`config.mk`:
```
export PLATFORM = ihp-sg13g2
export DESIGN_NAME = dot_product_sequencer_flat
export DESIGN_NICKNAME = d
export VERILOG_FILES = /design/src/rtl/dotp_pkg.sv /design/src/rtl/dot_product_sequencer_if.sv /design/src/rtl/dotp_mac.sv /design/src/rtl/dot_product_sequencer.sv /design/src/flat_wrapper.sv
export SDC_FILE = /design/constraint.sdc
export NUM_CORES = 1
export LEC_CHECK = 0
export BUFFER_PORTS_ARGS = -buffer_cell sg13g2_buf_2
export CAP_MARGIN = 20
export CORE_MARGIN = 18
export CORE_UTILIZATION = 40
export CTS_BUF_LIST = sg13g2_buf_4 sg13g2_buf_8 sg13g2_buf_16
export CTS_CLUSTER_DIAMETER = 100
export DETAILED_ROUTE_END_ITERATION = 10
export PLACE_DENSITY = 0.55
export SLEW_MARGIN = 25
export SYNTH_ARGS = -nofsm -noshare
export SYNTH_HDL_FRONTEND = slang
export SYNTH_SLANG_ARGS = --single-unit
```
`constraint.sdc`:
```
create_clock -name clk -period 3.6 [get_ports clk]
set_clock_uncertainty 0.1 [all_clocks]
set_input_delay 0.72 -clock clk [delete_from_list [all_inputs] [get_ports clk]]
set_output_delay 0.72 -clock clk [all_outputs]
set_load 0.01 [all_outputs]
```
`src/rtl/dotp_pkg.sv`:
```
`default_nettype none
// ============================================================================
// Module      : dotp_pkg
// Description : Shared types and helpers for the dot-product sequencer:
//               FSM state encoding and accumulator width calculation.
// Revision    : 1.0 - initial release
// ============================================================================
package dotp_pkg;

  // Sequencer phases: load vectors, kick the wrapper, read back, present result
  typedef enum logic [1:0] {
    DOTP_LOAD = 2'd0,
    DOTP_KICK = 2'd1,
    DOTP_READ = 2'd2,
    DOTP_OUT  = 2'd3
  } dotp_state_t;

  // Accumulator width wide enough that summing VECTOR_WIDTH full products
  // can never overflow
  function automatic int dotp_acc_width(input int data_width, input int vector_width);
    return 2 * data_width + $clog2(vector_width);
  endfunction

endpackage
`default_nettype wire

```
`src/rtl/dot_product_sequencer_if.sv`:
```
`default_nettype none
// ============================================================================
// Module      : dot_product_sequencer_if
// Description : Bundles the element stream, memory-wrapper bus and result
//               handshake of the dot-product sequencer. The slave modport is
//               the sequencer's view, master is the surrounding system's view.
// Revision    : 1.0 - initial release
// ============================================================================
interface dot_product_sequencer_if
  import dotp_pkg::*;
#(
  parameter int DATA_WIDTH   = 8,
  parameter int VECTOR_WIDTH = 4,
  parameter int ADDR_WIDTH   = 5
);
  localparam int ACC_WIDTH = dotp_acc_width(DATA_WIDTH, VECTOR_WIDTH);

  // element stream
  logic                  in_valid;
  logic                  in_ready;
  logic [DATA_WIDTH-1:0] in_a;
  logic [DATA_WIDTH-1:0] in_b;
  // memory wrapper write side
  logic                  mem_write_en;
  logic [ADDR_WIDTH-1:0] mem_write_addr;
  logic [DATA_WIDTH-1:0] mem_data_a;
  logic [DATA_WIDTH-1:0] mem_data_b;
  // memory wrapper read side
  logic                  mem_start_reading;
  logic                  mem_reading_done;
  logic                  mem_data_valid;
  logic [DATA_WIDTH-1:0] mem1_output;
  logic [DATA_WIDTH-1:0] mem2_output;
  // result handshake and status
  logic [ACC_WIDTH-1:0]  result;
  logic                  result_valid;
  logic                  result_ready;
  logic                  busy;
  logic                  err;

  modport slave (
    input  in_valid, in_a, in_b,
    input  mem_reading_done, mem_data_valid, mem1_output, mem2_output,
    input  result_ready,
    output in_ready,
    output mem_write_en, mem_write_addr, mem_data_a, mem_data_b,
    output mem_start_reading,
    output result, result_valid, busy, err
  );

  modport master (
    output in_valid, in_a, in_b,
    output mem_reading_done, mem_data_valid, mem1_output, mem2_output,
    output result_ready,
    input  in_ready,
    input  mem_write_en, mem_write_addr, mem_data_a, mem_data_b,
    input  mem_start_reading,
    input  result, result_valid, busy, err
  );

endinterface
`default_nettype wire

```
`src/rtl/dotp_mac.sv`:
```
`default_nettype none
// ============================================================================
// Module      : dotp_mac
// Description : Unsigned multiply-accumulate. clear_i zeroes the accumulator,
//               en_i adds a_i*b_i. clear_i has priority over en_i.
// Revision    : 1.0 - initial release
// ============================================================================
module dotp_mac #(
  parameter int DATA_WIDTH = 8,
  parameter int ACC_WIDTH  = 18
) (
  input  logic                  clk,
  input  logic                  rst_n,
  input  logic                  clear_i,
  input  logic                  en_i,
  input  logic [DATA_WIDTH-1:0] a_i,
  input  logic [DATA_WIDTH-1:0] b_i,
  output logic [ACC_WIDTH-1:0]  acc_o
);

  logic [2*DATA_WIDTH-1:0] w_prod;
  logic [ACC_WIDTH-1:0]    acc_q;

  // operands zero-extended so the full double-width product is kept
  assign w_prod = {{DATA_WIDTH{1'b0}}, a_i} * {{DATA_WIDTH{1'b0}}, b_i};

  // accumulate one product per enabled cycle
  always_ff @(posedge clk or negedge rst_n) begin
    if (!rst_n) begin
      acc_q <= '0;
    end else if (clear_i) begin
      acc_q <= '0;
    end else if (en_i) begin
      acc_q <= acc_q + ACC_WIDTH'(w_prod);
    end
  end

  assign acc_o = acc_q;

endmodule
`default_nettype wire

```
`src/rtl/dot_product_sequencer.sv`:
```
`default_nettype none
// ============================================================================
// Module      : dot_product_sequencer
// Description : Streams two vectors into a memory wrapper, kicks a read-back,
//               accumulates the element products and presents the dot
//               product on a valid/ready handshake.
//               Optional build macro DOTP_SEQ_TIMEOUT_EN adds a read-phase
//               watchdog of TIMEOUT_CYCLES cycles.
// Revision    : 1.0 - initial release
// ============================================================================
module dot_product_sequencer
  import dotp_pkg::*;
#(
  parameter int DATA_WIDTH     = 8,
  parameter int VECTOR_WIDTH   = 4,
  parameter int ADDR_WIDTH     = 5,
  parameter int TIMEOUT_CYCLES = 64
) (
  input  logic                   clk,
  input  logic                   rst_n,
  dot_product_sequencer_if.slave bus
);

  localparam int ACC_WIDTH = dotp_acc_width(DATA_WIDTH, VECTOR_WIDTH);
  localparam int CNT_WIDTH = $clog2(VECTOR_WIDTH + 1);
  localparam logic [CNT_WIDTH-1:0] C_LAST = CNT_WIDTH'(VECTOR_WIDTH - 1);
  localparam logic [CNT_WIDTH-1:0] C_FULL = CNT_WIDTH'(VECTOR_WIDTH);

  localparam logic [1:0] S_LOAD = DOTP_LOAD;
  localparam logic [1:0] S_KICK = DOTP_KICK;
  localparam logic [1:0] S_READ = DOTP_READ;
  localparam logic [1:0] S_OUT  = DOTP_OUT;

  logic [1:0]            state_q, state_d;
  logic [CNT_WIDTH-1:0]  beat_q, beat_d;
  logic [CNT_WIDTH-1:0]  rd_q, rd_d;
  logic                  err_q, err_d;
  logic                  in_ready_q;
  logic                  wr_en_q;
  logic [ADDR_WIDTH-1:0] wr_addr_q;
  logic [DATA_WIDTH-1:0] wr_a_q, wr_b_q;
  logic                  w_accept;
  logic                  w_take;
  logic [CNT_WIDTH-1:0]  w_rd_after;
  logic [ACC_WIDTH-1:0]  w_acc;

  assign w_accept   = (state_q == S_LOAD) && in_ready_q && bus.in_valid;
  // a read beat counts only in READ and only until the vector is complete
  assign w_take     = (state_q == S_READ) && bus.mem_data_valid && (rd_q < C_FULL);
  assign w_rd_after = rd_q + CNT_WIDTH'(w_take);

`ifdef DOTP_SEQ_TIMEOUT_EN
  localparam int WD_WIDTH = $clog2(TIMEOUT_CYCLES + 1);
  localparam logic [WD_WIDTH-1:0] C_WD_LAST = WD_WIDTH'(TIMEOUT_CYCLES - 1);
  logic [WD_WIDTH-1:0] wd_q, wd_d;

  // watchdog counts READ cycles and is zero whenever READ is left
  always_comb begin
    wd_d = '0;
    if (state_q == S_READ) wd_d = wd_q + 1'b1;
  end

  // watchdog register
  always_ff @(posedge clk or negedge rst_n) begin
    if (!rst_n) wd_q <= '0;
    else        wd_q <= wd_d;
  end
`else
  logic w_unused_timeout;
  assign w_unused_timeout = (TIMEOUT_CYCLES != 0);
`endif

  // next-state, counter and error logic
  always_comb begin
    state_d = state_q;
    beat_d  = beat_q;
    rd_d    = rd_q;
    err_d   = err_q;
    case (state_q)
      S_LOAD: begin
        if (w_accept) begin
          beat_d = beat_q + 1'b1;
          if (beat_q == C_LAST) begin
            beat_d  = '0;
            state_d = S_KICK;
          end
        end
      end
      S_KICK: begin
        beat_d  = '0;
        rd_d    = '0;
        err_d   = 1'b0;
        state_d = S_READ;
      end
      S_READ: begin
        if (bus.mem_data_valid && !w_take) err_d = 1'b1;
        rd_d = w_rd_after;
        // a beat arriving together with done is counted before the check
        if (bus.mem_reading_done) begin
          state_d = S_OUT;
          if (w_rd_after != C_FULL) err_d = 1'b1;
        end
`ifdef DOTP_SEQ_TIMEOUT_EN
        else if (wd_q == C_WD_LAST) begin
          err_d   = 1'b1;
          state_d = S_OUT;
        end
`endif
      end
      S_OUT: begin
        if (bus.result_ready) state_d = S_LOAD;
      end
      default: state_d = S_LOAD;
    endcase
  end

  // state, counters, error flag and ready
  always_ff @(posedge clk or negedge rst_n) begin
    if (!rst_n) begin
      state_q    <= S_LOAD;
      beat_q     <= '0;
      rd_q       <= '0;
      err_q      <= 1'b0;
      in_ready_q <= 1'b0;
    end else begin
      state_q    <= state_d;
      beat_q     <= beat_d;
      rd_q       <= rd_d;
      err_q      <= err_d;
      in_ready_q <= (state_d == S_LOAD);
    end
  end

  // registered write port toward the memory wrapper
  always_ff @(posedge clk or negedge rst_n) begin
    if (!rst_n) begin
      wr_en_q   <= 1'b0;
      wr_addr_q <= '0;
      wr_a_q    <= '0;
      wr_b_q    <= '0;
    end else begin
      wr_en_q <= w_accept;
      if (w_accept) begin
        wr_addr_q <= ADDR_WIDTH'(beat_q);
        wr_a_q    <= bus.in_a;
        wr_b_q    <= bus.in_b;
      end
    end
  end

  dotp_mac #(
    .DATA_WIDTH (DATA_WIDTH),
    .ACC_WIDTH  (ACC_WIDTH)
  ) u_mac (
    .clk     (clk),
    .rst_n   (rst_n),
    .clear_i (state_q == S_KICK),
    .en_i    (w_take),
    .a_i     (bus.mem1_output),
    .b_i     (bus.mem2_output),
    .acc_o   (w_acc)
  );

  assign bus.in_ready          = in_ready_q;
  assign bus.mem_write_en      = wr_en_q;
  assign bus.mem_write_addr    = wr_addr_q;
  assign bus.mem_data_a        = wr_a_q;
  assign bus.mem_data_b        = wr_b_q;
  assign bus.mem_start_reading = (state_q == S_KICK);
  assign bus.result            = w_acc;
  assign bus.result_valid      = (state_q == S_OUT);
  assign bus.busy              = (state_q != S_LOAD);
  assign bus.err               = err_q;

endmodule
`default_nettype wire
```
`src/flat_wrapper.sv`:
```
// flat-port wrapper written by rule: the top's interface ports become plain ports
module dot_product_sequencer_flat import dotp_pkg::*;
#(
  parameter int DATA_WIDTH     = 8,
  parameter int VECTOR_WIDTH   = 4,
  parameter int ADDR_WIDTH     = 5,
  parameter int TIMEOUT_CYCLES = 64
)
  (clk, rst_n, bus_in_valid, bus_in_a, bus_in_b, bus_mem_reading_done, bus_mem_data_valid, bus_mem1_output, bus_mem2_output, bus_result_ready, bus_in_ready, bus_mem_write_en, bus_mem_write_addr, bus_mem_data_a, bus_mem_data_b, bus_mem_start_reading, bus_result, bus_result_valid, bus_busy, bus_err);
  dot_product_sequencer_if #(.DATA_WIDTH(DATA_WIDTH), .VECTOR_WIDTH(VECTOR_WIDTH), .ADDR_WIDTH(ADDR_WIDTH)) bus_i ();
  input  logic clk;
  input  logic rst_n;
  input wire logic [$bits(bus_i.in_valid)-1:0] bus_in_valid;
  input wire logic [$bits(bus_i.in_a)-1:0] bus_in_a;
  input wire logic [$bits(bus_i.in_b)-1:0] bus_in_b;
  input wire logic [$bits(bus_i.mem_reading_done)-1:0] bus_mem_reading_done;
  input wire logic [$bits(bus_i.mem_data_valid)-1:0] bus_mem_data_valid;
  input wire logic [$bits(bus_i.mem1_output)-1:0] bus_mem1_output;
  input wire logic [$bits(bus_i.mem2_output)-1:0] bus_mem2_output;
  input wire logic [$bits(bus_i.result_ready)-1:0] bus_result_ready;
  output wire logic [$bits(bus_i.in_ready)-1:0] bus_in_ready;
  output wire logic [$bits(bus_i.mem_write_en)-1:0] bus_mem_write_en;
  output wire logic [$bits(bus_i.mem_write_addr)-1:0] bus_mem_write_addr;
  output wire logic [$bits(bus_i.mem_data_a)-1:0] bus_mem_data_a;
  output wire logic [$bits(bus_i.mem_data_b)-1:0] bus_mem_data_b;
  output wire logic [$bits(bus_i.mem_start_reading)-1:0] bus_mem_start_reading;
  output wire logic [$bits(bus_i.result)-1:0] bus_result;
  output wire logic [$bits(bus_i.result_valid)-1:0] bus_result_valid;
  output wire logic [$bits(bus_i.busy)-1:0] bus_busy;
  output wire logic [$bits(bus_i.err)-1:0] bus_err;
  assign bus_i.in_valid = bus_in_valid;
  assign bus_i.in_a = bus_in_a;
  assign bus_i.in_b = bus_in_b;
  assign bus_i.mem_reading_done = bus_mem_reading_done;
  assign bus_i.mem_data_valid = bus_mem_data_valid;
  assign bus_i.mem1_output = bus_mem1_output;
  assign bus_i.mem2_output = bus_mem2_output;
  assign bus_i.result_ready = bus_result_ready;
  assign bus_in_ready = bus_i.in_ready;
  assign bus_mem_write_en = bus_i.mem_write_en;
  assign bus_mem_write_addr = bus_i.mem_write_addr;
  assign bus_mem_data_a = bus_i.mem_data_a;
  assign bus_mem_data_b = bus_i.mem_data_b;
  assign bus_mem_start_reading = bus_i.mem_start_reading;
  assign bus_result = bus_i.result;
  assign bus_result_valid = bus_i.result_valid;
  assign bus_busy = bus_i.busy;
  assign bus_err = bus_i.err;
  dot_product_sequencer #(.DATA_WIDTH(DATA_WIDTH), .VECTOR_WIDTH(VECTOR_WIDTH), .ADDR_WIDTH(ADDR_WIDTH), .TIMEOUT_CYCLES(TIMEOUT_CYCLES)) u_core (.clk(clk), .rst_n(rst_n), .bus(bus_i));
endmodule
```
# After elaboration in Yosys (flattened, before gate mapping)
# Index checks and enable logic that the tools add are counted.
[word_totals] register_bits=48 in_bits=38 out_inout_bits=45 word_cells=49
[op_classes] n_addsub=3 n_mul=1 order_cmp=1 eq_ne=6 n_mux=15 reduce_logical=13
[op_table] op="18-bit 2-to-1 mux" count=2
[op_table] op="18-bit by 16-bit adder with 18-bit output" count=1
[op_table] op="8-bit by 8-bit multiplier with 16-bit output" count=1
[op_table] op="3-bit one-hot mux with 2 select lines" count=2
[op_table] op="2-bit 2-to-1 mux" count=4
[op_table] op="2-bit one-hot mux with 4 select lines" count=1
[op_table] op="2-bit nonzero test" count=4
[op_table] op="3-bit 2-to-1 mux" count=2
[op_table] op="1-bit logical AND" count=5
[op_table] op="2-bit == test, second input constant" count=2
[op_table] op="2-bit zero test" count=2
[op_table] op="3-bit by 1-bit adder with 3-bit output" count=1
[op_table] op="3-bit by 1-bit adder with 3-bit output, second input constant" count=1
[op_table] op="3-bit by 2-bit == test with 1-bit output, second input constant" count=1
[op_table] op="3-bit less-than comparator, second input constant" count=1
[op_table] op="1-bit 2-to-1 mux" count=3
[op_table] op="3-bit != test, second input constant" count=1
[op_table] op="2-bit by 1-bit == test with 1-bit output, second input constant" count=1
[op_table] op="2-bit by 1-bit != test with 1-bit output, second input constant" count=1
[op_table] op="1-bit one-hot mux with 2 select lines" count=1
[op_table] op="2-bit AND reduction" count=1
[op_table] op="1-bit zero test" count=1

# Logic depth before layout (Yosys ltp)
# Gate-level depths: netlist of run 1.
[depth] word_depth=9 depth_mapped=21 depth_no_buf=17

# Hierarchy
# From an unflattened synthesis of run 1, not the netlist that was laid out.
[unflattened] hier_cells=837 hier_area_um2=10573.6
[modules_own_cells] module="dotp_mac" instances=1 cells_per_inst=727 area_per_inst_um2=8097.0 seq_area_each_um2=881.8
[modules_own_cells] module="dot_product_sequencer" instances=1 cells_per_inst=110 area_per_inst_um2=2476.7 seq_area_each_um2=1469.7

# Worst setup path after synthesis of run 1
# No wires, ideal clock.
[synth_timing] path_type="input port to flip-flop" from="in bus_mem2_output[1]" to="reg u_core.u_mac.acc_q[16] (netlist: u_core.u_mac.acc_o[16])" setup_time_ps=119 arrival_time_ps=3004 required_time_ps=3381 slack_ps=377 cell_stages=19 path_buffers=2 cell_sequence="buf_4 -> nand2_1 -> xnor2_1 -> xnor2_1 -> xor2_1 -> and2_1 -> buf_1 -> o21ai_1 -> a221oi_1 -> a21oi_1 -> a21o_1 -> a221oi_1 -> nand3b_1 -> nand3b_1 -> nand3_1 -> a21oi_2 -> a221oi_1 -> a21o_1 -> a21o_1"
[synth_via] elab_chain_cells=4
[synth_rtl] element="start: declaration" line="flat_wrapper.sv:19" rtl="input wire logic [$bits(bus_i.mem2_output)-1:0] bus_mem2_output;"
[synth_rtl] element="8-bit by 8-bit multiplier with 16-bit output" line="dotp_mac.sv:25" rtl="assign w_prod = {{DATA_WIDTH{1'b0}}, a_i} * {{DATA_WIDTH{1'b0}}, b_i};"
[synth_rtl] element="18-bit by 16-bit adder with 18-bit output" line="dotp_mac.sv:34" rtl="acc_q <= acc_q + ACC_WIDTH'(w_prod);"
[synth_rtl] element="18-bit 2-to-1 mux" line="dotp_mac.sv:33" rtl="end else if (en_i) begin"
[synth_rtl] element="18-bit 2-to-1 mux" line="dotp_mac.sv:31" rtl="end else if (clear_i) begin"
[synth_rtl] element="end signal: assignment" line="dotp_mac.sv:34"
[synth_rtl] element="end: declaration" line="dotp_mac.sv:22" rtl="logic [ACC_WIDTH-1:0] acc_q;"
# No other way between the ends. The select of a mux whose other input is x is not followed.
# A chain may end at the register's enable or synchronous reset.

# Worst setup path in the final report of run 1
[layout_timing] from="in bus_mem2_output[6]" to="reg u_core.u_mac.acc_q[17] (netlist: u_core.u_mac.acc_o[17])"
# The elaborated chain is that of the path after synthesis.

==> results of run 1 <==
[per-layer routing]
layer	vias to the layer above	GRT usage, %	wire (µm)
Metal1	3037	-	-
Metal2	2558	18.5	11300
Metal3	117	11.4	9230
Metal4	0	0.0709	713
Metal5	-	0	0
[cell families after synthesis]
group	Yosys count	share of synthesized area (%)
flip-flops	48	23.5
XOR/XNOR	126	18.3
AND/OR/NAND/NOR	326	27.6
AO/OA/AOI/OAI	186	18.5
buffers and inverters	88	8.11
multiplexers	22	3.98
other	1	0.0724
[worst paths after layout]
kind / startpoint / end / slack (ps)
worst max-delay path: bus_mem2_output[6] / u_core.u_mac.acc_o[17]$_DFFE_PN0P_ / 140
worst min-delay path: u_core.beat_q[2]$_DFFE_PN0P_ / u_core.beat_q[2]$_DFFE_PN0P_ / 200
worst max register to register: u_core.u_mac.acc_o[1]$_DFFE_PN0P_ / u_core.u_mac.acc_o[17]$_DFFE_PN0P_ / 620
worst min register to register: u_core.beat_q[2]$_DFFE_PN0P_ / u_core.beat_q[2]$_DFFE_PN0P_ / 200
max in group asynchronous: rst_n / u_core.u_mac.acc_o[11]$_DFFE_PN0P_ / 2220
min in group asynchronous: rst_n / u_core.beat_q[1]$_DFFE_PN0P_ / 660
[cell usage after synthesis]
cell	count
nand2_1	105
xnor2_1	95
o21ai_1	94
nor2_1	59
dfrbpq_1	48
a21oi_1	44
nand3_1	39
buf_1	38
xor2_1	31
inv_1	23
mux2_1	22
nor2b_1	21
a22oi_1	18
and2_1	18
nor3_1	17
nand2b_1	16
a21o_1	14
a221oi_1	14
or2_1	14
nand4_1	13
buf_2	12
buf_4	8
and3_1	7
nand3b_1	7
buf_8	6
or3_1	4
nor4_1	3
a21oi_2	2
nand2_2	2
and4_1	1
buf_16	1
tielo	1
[layout by cell type (no fill, tap or decap), types with 15 or more instances in the layout]
master	netlist	routed
buf_2	12	93
nand3_1	39	39
nor2_1	59	59
nand2_1	105	103
buf_8	6	15
mux2_1	22	22
o21ai_1	94	94
and2_1	18	18
dfrbpq_1	48	48
buf_1	38	102
a22oi_1	18	18
nor2b_1	21	21
inv_1	23	23
xnor2_1	95	95
xor2_1	31	31
nand2b_1	16	15
nor3_1	17	16
a21oi_1	44	42
[stage by stage]
step	setup TNS [ps]	worst slack (ps)	hold WS [ps]	instance area (µm²)	util, %
after floorplan	0	377	171	10000	-
after detailed placement	-455	-168	195	10800	44.2
after global routing	-131	-60.5	210	11400	46.5
after global placement	0	9.58	192	10800	44.2
after CTS	0	83.2	204	11100	45.2
final	0	136	201	11400	46.5
[power by group through the flow]
stage               logic [µW]  clock network [µW]  registers (µW)
finish                    2170                 313            1180
global route              2410                 340            1200
CTS                       2090                 321            1180
floorplan                 1540                   0            1170
global placement          2030                   0            1180
detailed placement        2070                   0            1190
[final cells by class]
| cell class | count | area [µm²] | share of cell area, % |
|---|---|---|---|
| Multi-Input combinational cell | 660 | 6890 | 60.6 |
| Sequential cell | 48 | 2350 | 20.7 |
| Timing Repair Buffer | 205 | 1780 | 15.7 |
| Clock buffer | 9 | 212 | 1.87 |
| Inverter | 23 | 125 | 1.10 |
| Tie cell | 2 | 14.5 | 0.128 |
[what timing repair did]
action / 4_1_cts / 5_1_grt
pin swaps: 0 / 29
setup endpoints to repair: 1 / 4
gates resized for setup: 0 / 19
setup buffers: 2 / 30
endpoints found under the hold margin: 0 / 0
[registers in the layout, indices dropped and copies added, names as in the netlist, 2 cells and up]
| name | flops |
|---|---|
| u_core.u_mac.acc_o | 18 |
| u_core.bus.mem_data_a | 8 |
| u_core.beat_q | 3 |
| u_core.bus.mem_data_b | 8 |
| u_core.bus.mem_write_addr | 3 |
| u_core.state_q | 2 |
| u_core.rd_q | 3 |
==> flow_metrics.tcl, run 1 <==
set metrics [dict create \
    outcome "finished clean" \
    drive_gt1_share_pct 13.0 \
    drcViolationCount 0 \
    power.total_uw 3660 \
    worstPathCellList "buf_2, buf_8, buf_1, nand2_1, xor2_1, xnor2_1, buf_1, a21o_1, a221oi_1, o21ai_1, xor2_1, buf_1, nand4_1, nand3b_1, nand3b_1, buf_1, a21oi_2, a21oi_2, a221oi_1, nand2b_1, mux2_1" \
    setup_viol_count_final 0 \
    r2r_cells 21 \
    grtUsageTotal_pct 7.30 \
    p_leak_uw 0.866 \
    maxSlewViolCount 0 \
    switching_power_uw 1440 \
    h-tree-depth 3 \
    holdCritPathClass "reg -> reg" \
    hold_buffers 0 \
    start_util_pct 40.9 \
    avgSynthCellArea_um2 12.6 \
    fin_cells 947 \
    cp.required_ps 3560 \
    fanout_violations 0 \
    path_depth 21 \
    dpl.hpwl_um 17600 \
    fill_cells 1546 \
    clkTransAtPathRegs_ps 30 \
    synth_seq_area_share_pct 23.5 \
    critical_path.top_delay_family "compound AO/OA/AOI/OAI gates" \
    post-route-period-util_pct 96.2 \
    ir_worst_vdd_uv 6040 \
    seq_power_share_pct 32.2 \
    routed_wl_um 21300 \
    place_congestion 0.478 \
    syn_area_um2 10000 \
    grt_pass1_vias 5435 \
    die_h_um 194 \
    cp_common_cell "buf_1" \
    hold_violations 0 \
    grt_pass1_wl_um 33000 \
    postSynthCellCount 797 \
    grt_max_degree 9 \
    via_count 5712 \
    synth_cell_types 32 \
    fp.dieW_um 194 \
    via_per_inst 6.03 \
    critPathBufInv 6 \
    grt-ovfl-total 0 \
    clockBufferDepth 2 \
    netlist_top_cells_area "dfrbpq_1, xnor2_1, o21ai_1" \
    tap-cell-count 0 \
    period_minus_slack_ps 3460 \
    port-buffer-count 80 \
    design.core.area_um2 24500 \
    synth_warnings 1 \
    path_class "in -> reg" \
    p_clk_share_pct 8.6 \
    drtIter0Drc 357 \
    cts_tree "done" \
    hold_path_depth 1 \
    cap_viol_max_count 0 \
    yosysTopAreaCellShare_pct 23.5 \
    clock_latency_ps 170 \
    combPwrFrac_pct 59.3 \
    clkSinkCount 48 \
    routedWlPerCell_um 22.5 \
    p_sw_share_pct 39.5 \
    cpMaxStageDelayCell "xnor2_1" \
    die_area_um2 37700 \
    synth_top_area_cell "dfrbpq_1" \
    clk_root_buffer_cell "buf_8" \
    rows 41 \
    max_slew_margin_pct 86.8 \
    power_density_nw_per_um2 321 \
    cp-end-kind "register" \
    intPower_uw 2210 \
    path_max_fanout 8 \
    firstDrtPassIters 4 \
    cts_made_buffers 9 \
    antennaDiodeCount 0 \
    num_io_pins 83 \
    dp.cells 906 \
    worst-slew-pin-transition_ps 331 \
    area_growth_pct 13.5 \
    synth_seq_cells 48 \
    worstPathArrival_ps 3420 \
    max_stage_delay_ps 220 \
    antenna_found_initial 0 \
    final_nets 987 \
    startpoint_type "primary input" \
    timing.fmax_mhz 289 \
    ant_nets 0 \
]
No activity file was read; power rests on OpenSTA's default activity.
==> run 2, diff against run 1 <==
==> constraint.sdc (replaced) <==
create_clock -name clk -period 3.9 [get_ports clk]
set_clock_uncertainty 0.1 [all_clocks]
set_input_delay 0.195 -clock clk [delete_from_list [all_inputs] [get_ports clk]]
set_output_delay 0.195 -clock clk [all_outputs]
set_load 0.01 [all_outputs]
==> flow_metrics.tcl, run 2 (synthesis gave the netlist of run 1 again) <==
set metrics [dict create \
    worstPathArrival_ps 3150 \
    max_stage_delay_ps 290 \
    fp.dieW_um 194 \
    port-buffer-count 80 \
    layout_common_cells "nand2_1, xnor2_1, o21ai_1, buf_2, nor2_1" \
    holdCritPathClass "in -> reg" \
    setup_viol_count_final 0 \
    drcViolationCount 0 \
    switching_power_uw 1280 \
    reg2reg_slack_ps 810 \
    timing.fmax_mhz 313 \
    cpMaxStageDelayCell "xor2_1" \
    regToRegEndpoint "u_core.u_mac.acc_o[16]$_DFFE_PN0P_" \
    ant_nets 0 \
    cp-end-kind "register" \
    h-tree-depth 3 \
    cap_viol_max_count 0 \
    path_class "in -> reg" \
    cts_resized 0 \
    hold_path_depth 2 \
    post-route-period-util_pct 81.9 \
    antenna_found_initial 0 \
    critPathBufInv 3 \
    utilization_pct 43.5 \
    cts_made_buffers 9 \
    hold_buffers 0 \
    cp.required_ps 3860 \
    post-route-worst-setup-slack_ps 706 \
    clk_root_buffer_cell "buf_8" \
    grt-ovfl-total 0 \
    dp.cells 863 \
    tap-cell-count 0 \
    startpoint_type "primary input" \
    pre_cts_ws_ps 554 \
    grt_pass1_wl_um 33300 \
    hp-start "bus_result_ready" \
    p_clk_share_pct 9.0 \
    fanout_violations 0 \
    p_sw_share_pct 39.8 \
    area_growth_pct 6.23 \
    clock_latency_ps 170 \
    firstDrtPassIters 4 \
    clockBufferDepth 2 \
    drtIter0Drc 208 \
    period_minus_slack_ps 3190 \
    final_nets 912 \
    routedWlPerCell_um 23.9 \
    num_io_pins 83 \
    worst-slew-pin-transition_ps 352 \
    grt_pass1_vias 5306 \
    final_common_cell "nand2_1" \
    intPower_uw 1940 \
    combPwrFrac_pct 57.2 \
    path_max_fanout 8 \
    rsz0062_at_grt "false" \
    ir_worst_vdd_uv 5630 \
    drive_gt1_share_pct 10.9 \
    seq_power_share_pct 33.8 \
    cts_tree "done" \
    maxSlewViolCount 0 \
    routed_wl_um 20900 \
    start_util_pct 40.9 \
    fill_cells 1579 \
    die_area_um2 37700 \
    hold_path_end "u_core.state_q[1]$_DFF_PN0_" \
    fin_tns_setup_ps 0 \
    antennaDiodeCount 0 \
    die_h_um 194 \
    clkSinkCount 48 \
    hold_violations 0 \
    dpl.hpwl_um 17500 \
    place_congestion 0.492 \
    critical_path.top_delay_family "compound AO/OA/AOI/OAI gates" \
    max_slew_margin_pct 86.0 \
    largest_reg_flops 18 \
    grt_max_degree 9 \
    r2r_start "u_core.u_mac.acc_o[1]$_DFFE_PN0P_" \
    r2r_cells 18 \
    outcome "finished clean" \
    worstPathCellList "buf_2, buf_2, buf_1, and2_1, o21ai_1, a221oi_1, xor2_1, nand3_1, a21o_1, a221oi_1, a21oi_1, a21o_1, a221oi_1, nand3b_1, nand3b_1, nand3_1, a21oi_2, a221oi_1, a21o_1, a21o_1" \
    p_leak_uw 0.904 \
    fin_cells 872 \
    via_count 5556 \
    rows 41 \
    grtUsageTotal_pct 7.33 \
    via_per_inst 6.37 \
    power_density_nw_per_um2 303 \
    clkTransAtPathRegs_ps 30 \
    postCtsSetupRepairBufs 0 \
    design.core.area_um2 24500 \
]
## run 2: changes by cell type in the layout (fill, tap and decap cells not counted), sizes merged
cell / before / now
buf: 214 / 139
## run 2: power by group through the flow
stage               Clock [µW]  Sequential [µW]  Combinational [µW]
finish                     289             1090                1850
CTS                        296             1100                1860
floorplan                    0             1080                1420
detailed placement           0             1110                1850
global route               314             1120                2060
global placement             0             1100                1820
## run 2: worst max-delay path by stage
stage / cells after the start / end / slack [ps] / startpoint
after CTS: 20 / u_core.u_mac.acc_o[16]$_DFFE_PN0P_ / 730 / bus_mem1_output[1]
after detailed placement: 20 / u_core.u_mac.acc_o[16]$_DFFE_PN0P_ / 550 / bus_mem1_output[1]
after global routing: 20 / u_core.u_mac.acc_o[16]$_DFFE_PN0P_ / 390 / bus_mem1_output[1]
final: 20 / u_core.u_mac.acc_o[16]$_DFFE_PN0P_ / 710 / bus_mem1_output[1]
after floorplan: 19 / u_core.u_mac.acc_o[16]$_DFFE_PN0P_ / 1180 / u_core.u_mac.acc_o[1]$_DFFE_PN0P_
after global placement: 20 / u_core.u_mac.acc_o[17]$_DFFE_PN0P_ / 650 / bus_mem1_output[1]
## run 2: final cells by class
class	count	area [µm²]	share of cell area, %
Sequential cell	48	2350	22.1
Timing Repair Buffer	130	1090	10.3
Tie cell	2	14.5	0.136
Inverter	23	125	1.18
Multi-Input combinational cell	660	6850	64.3
Clock buffer	9	212	1.99
## run 2: through the flow
stage / hold slack, ps / cell area (µm²) / power (µW)
after floorplan: 170 / 10000 / 2500
after global placement: 194 / 10400 / 2920
after detailed placement: 190 / 10400 / 2950
after CTS: 55.5 / 10600 / 3250
after global routing: 60.6 / 10600 / 3500
final: 64.1 / 10600 / 3230
## run 2: layer usage
metal   vias up  share of wire (%)  wire (µm)  track usage, %
Metal1     2879                  -          -               -
Metal2     2528                 52      10900            18.6
Metal3      149                 44       9200            11.4
Metal4        0                3.6        741               0
Metal5        -                  0          0               0
==> run 3, diff against run 2 <==
--- a/config.mk
+++ b/config.mk
@@ -12,7 +12,7 @@
 export CTS_BUF_LIST = sg13g2_buf_4 sg13g2_buf_8 sg13g2_buf_16
 export CTS_CLUSTER_DIAMETER = 100
 export DETAILED_ROUTE_END_ITERATION = 10
-export PLACE_DENSITY = 0.55
+export PLACE_DENSITY = 0.57
 export SLEW_MARGIN = 25
 export SYNTH_ARGS = -nofsm -noshare
 export SYNTH_HDL_FRONTEND = slang
==> constraint.sdc (replaced) <==
create_clock -name clk -period 2.8 [get_ports clk]
set_clock_uncertainty 0.1 [all_clocks]
set_input_delay 0.14 -clock clk [delete_from_list [all_inputs] [get_ports clk]]
set_output_delay 0.14 -clock clk [all_outputs]
set_load 0.01 [all_outputs]
==> flow_metrics.tcl, run 3 (synthesis gave the netlist of run 1 again) <==
set metrics [dict create \
    maxSlewViolCount 0 \
    place_congestion 0.474 \
    startpoint_type "primary input" \
    whs_ps 17.0 \
    port-buffer-count 80 \
    setup_viol_count_final 0 \
    cp-end-kind "register" \
    fin_tns_setup_ps 0 \
    num_io_pins 83 \
    ir_worst_vdd_uv 7280 \
    multiInputGateArea_um2 6950 \
    fin_area_um2 12600 \
    grt_max_degree 9 \
    crit_end "u_core.u_mac.acc_o[17]$_DFFE_PN0P_" \
    wl_metal2_um 13000 \
    max_stage_delay_ps 210 \
    hold_violations 0 \
    fanout_violations 0 \
    via_count 6198 \
    antenna_found_initial 0 \
    regArea_um2 2360 \
    design.core.area_um2 24500 \
    final_common_cell "buf_1" \
    clockBufferDepth 2 \
    ant_nets 0 \
    critPathBufInv 6 \
    reg2reg_slack_ps 80 \
    cts_made_buffers 9 \
    rows 41 \
    hold_buffers 0 \
    rsz0062_at_grt "true" \
    wl_metal4_um 798 \
    holdCritPathClass "in -> reg" \
    largest_reg_flops 18 \
    via_per_inst 5.89 \
    area_growth_pct 25.6 \
    grt_pass1_wl_um 35800 \
    worst-slew-pin-transition_ps 250 \
    placed_cell_area_um2 11500 \
    worstPathCellList "buf_4, buf_8, buf_1, nor2b_2, o21ai_1, o21ai_1, xnor2_1, buf_1, xnor2_1, a221oi_1, buf_2, a21oi_2, o21ai_1, a221oi_1, nand3b_1, nand3b_1, buf_1, a21oi_2, a21oi_2, a221oi_1, nand2b_1, mux2_1" \
    r2r_cells 24 \
    grt_pass1_vias 5811 \
    cp-startpoint "bus_mem2_output[5]" \
    h-tree-depth 3 \
    tap-cell-count 0 \
    timing.fmax_mhz 367 \
    start_util_pct 40.9 \
    clkSinkCount 48 \
    outcome "finished clean" \
    drive_gt1_share_pct 14.7 \
    firstDrtPassIters 4 \
    cpMaxStageDelayCell "xnor2_1" \
    cts_tree "done" \
    antennaDiodeCount 0 \
    clk_root_buffer_cell "buf_8" \
    routedWlPerCell_um 22.1 \
    path_class "in -> reg" \
    drtIter0Drc 306 \
    fill_cells 1525 \
    final_nets 1092 \
    regToRegEndpoint "u_core.u_mac.acc_o[8]$_DFFE_PN0P_" \
    fp.dieW_um 194 \
    clkTransAtPathRegs_ps 30 \
    grtUsageTotal_pct 7.87 \
    r2r_start "u_core.u_mac.acc_o[6]$_DFFE_PN0P_" \
    path_depth 22 \
    period_minus_slack_ps 2730 \
    clock_latency_ps 170 \
    cap_viol_max_count 0 \
    drcViolationCount 0 \
    critical_path.top_delay_family "compound AO/OA/AOI/OAI gates" \
    routed_wl_um 23200 \
    cp.required_ps 2760 \
    post-route-period-util_pct 97.4 \
    power_density_nw_per_um2 406 \
    die_h_um 194 \
    max_slew_margin_pct 90.0 \
    dr_wl_metal3_um 9420 \
    grt-ovfl-total 0 \
    path_max_fanout 8 \
    die_area_um2 37700 \
    worstPathArrival_ps 2680 \
    hold_path_depth 2 \
    layout_common_cells "buf_1, nand2_1, xnor2_1, o21ai_1, buf_2" \
    dpl.hpwl_um 18900 \
    fin_cells 1052 \
    dp.cells 990 \
    p_leak_uw 0.804 \
]
-- run 3: through the flow --
step / worst slack, ps / util [%] / power (µW)
floorplan: 79.1 / - / 3480
global placement: -68.5 / 47.0 / 4290
detailed placement: -166 / 47.0 / 4360
CTS: 12.3 / 47.9 / 4770
global route: -127 / 51.4 / 5500
finish: 73.8 / 51.4 / 5110
-- run 3: worst register-to-register path, delay by kind of cell (launching register included) --
kind	cells	stage delay [ps]
buf+inv	13	960
xor+xnor	5	640
compound gates	4	510
flops	1	210
simple gates	2	170
-- run 3: layout make-up --
cell class              instances  area share [%]
flip-flops and latches         48            18.7
tie cells                       2           0.115
multi-input cells             660            55.3
repair buffers                310            23.2
inverters                      23           0.995
clock buffers                   9            1.69
-- run 3: where the power goes --
part	internal, µW	total (µW)	switching [µW]
Combinational	1520	3180	1660
Sequential	1350	1530	177
Clock	236	401	165
-- run 3: layer usage --
metal,vias up,share of wire [%],GRT usage [%]
Metal5,-,0,0
Metal4,0,3.4,0.296
Metal3,135,41,11.6
Metal2,2806,56,20.6
Metal1,3257,-,-
-- run 3: how the worst min path moves through the flow --
| stage | endpoint | startpoint |
|---|---|---|
| 2_1_floorplan | u_core.state_q[1]$_DFF_PN0_ | bus_result_ready |
| 3_3_place_gp | u_core.beat_q[2]$_DFFE_PN0P_ | u_core.beat_q[2]$_DFFE_PN0P_ |
| 3_5_place_dp | u_core.state_q[1]$_DFF_PN0_ | bus_result_ready |
| 4_1_cts | u_core.state_q[1]$_DFF_PN0_ | bus_result_ready |
| 5_1_grt | u_core.state_q[1]$_DFF_PN0_ | bus_result_ready |
| 6_report | u_core.state_q[1]$_DFF_PN0_ | bus_result_ready |
-- run 3: timing repair --
item                       CTS  global route
setup buffers                0            53
setup endpoints to repair    0             5
resized for setup            0            71
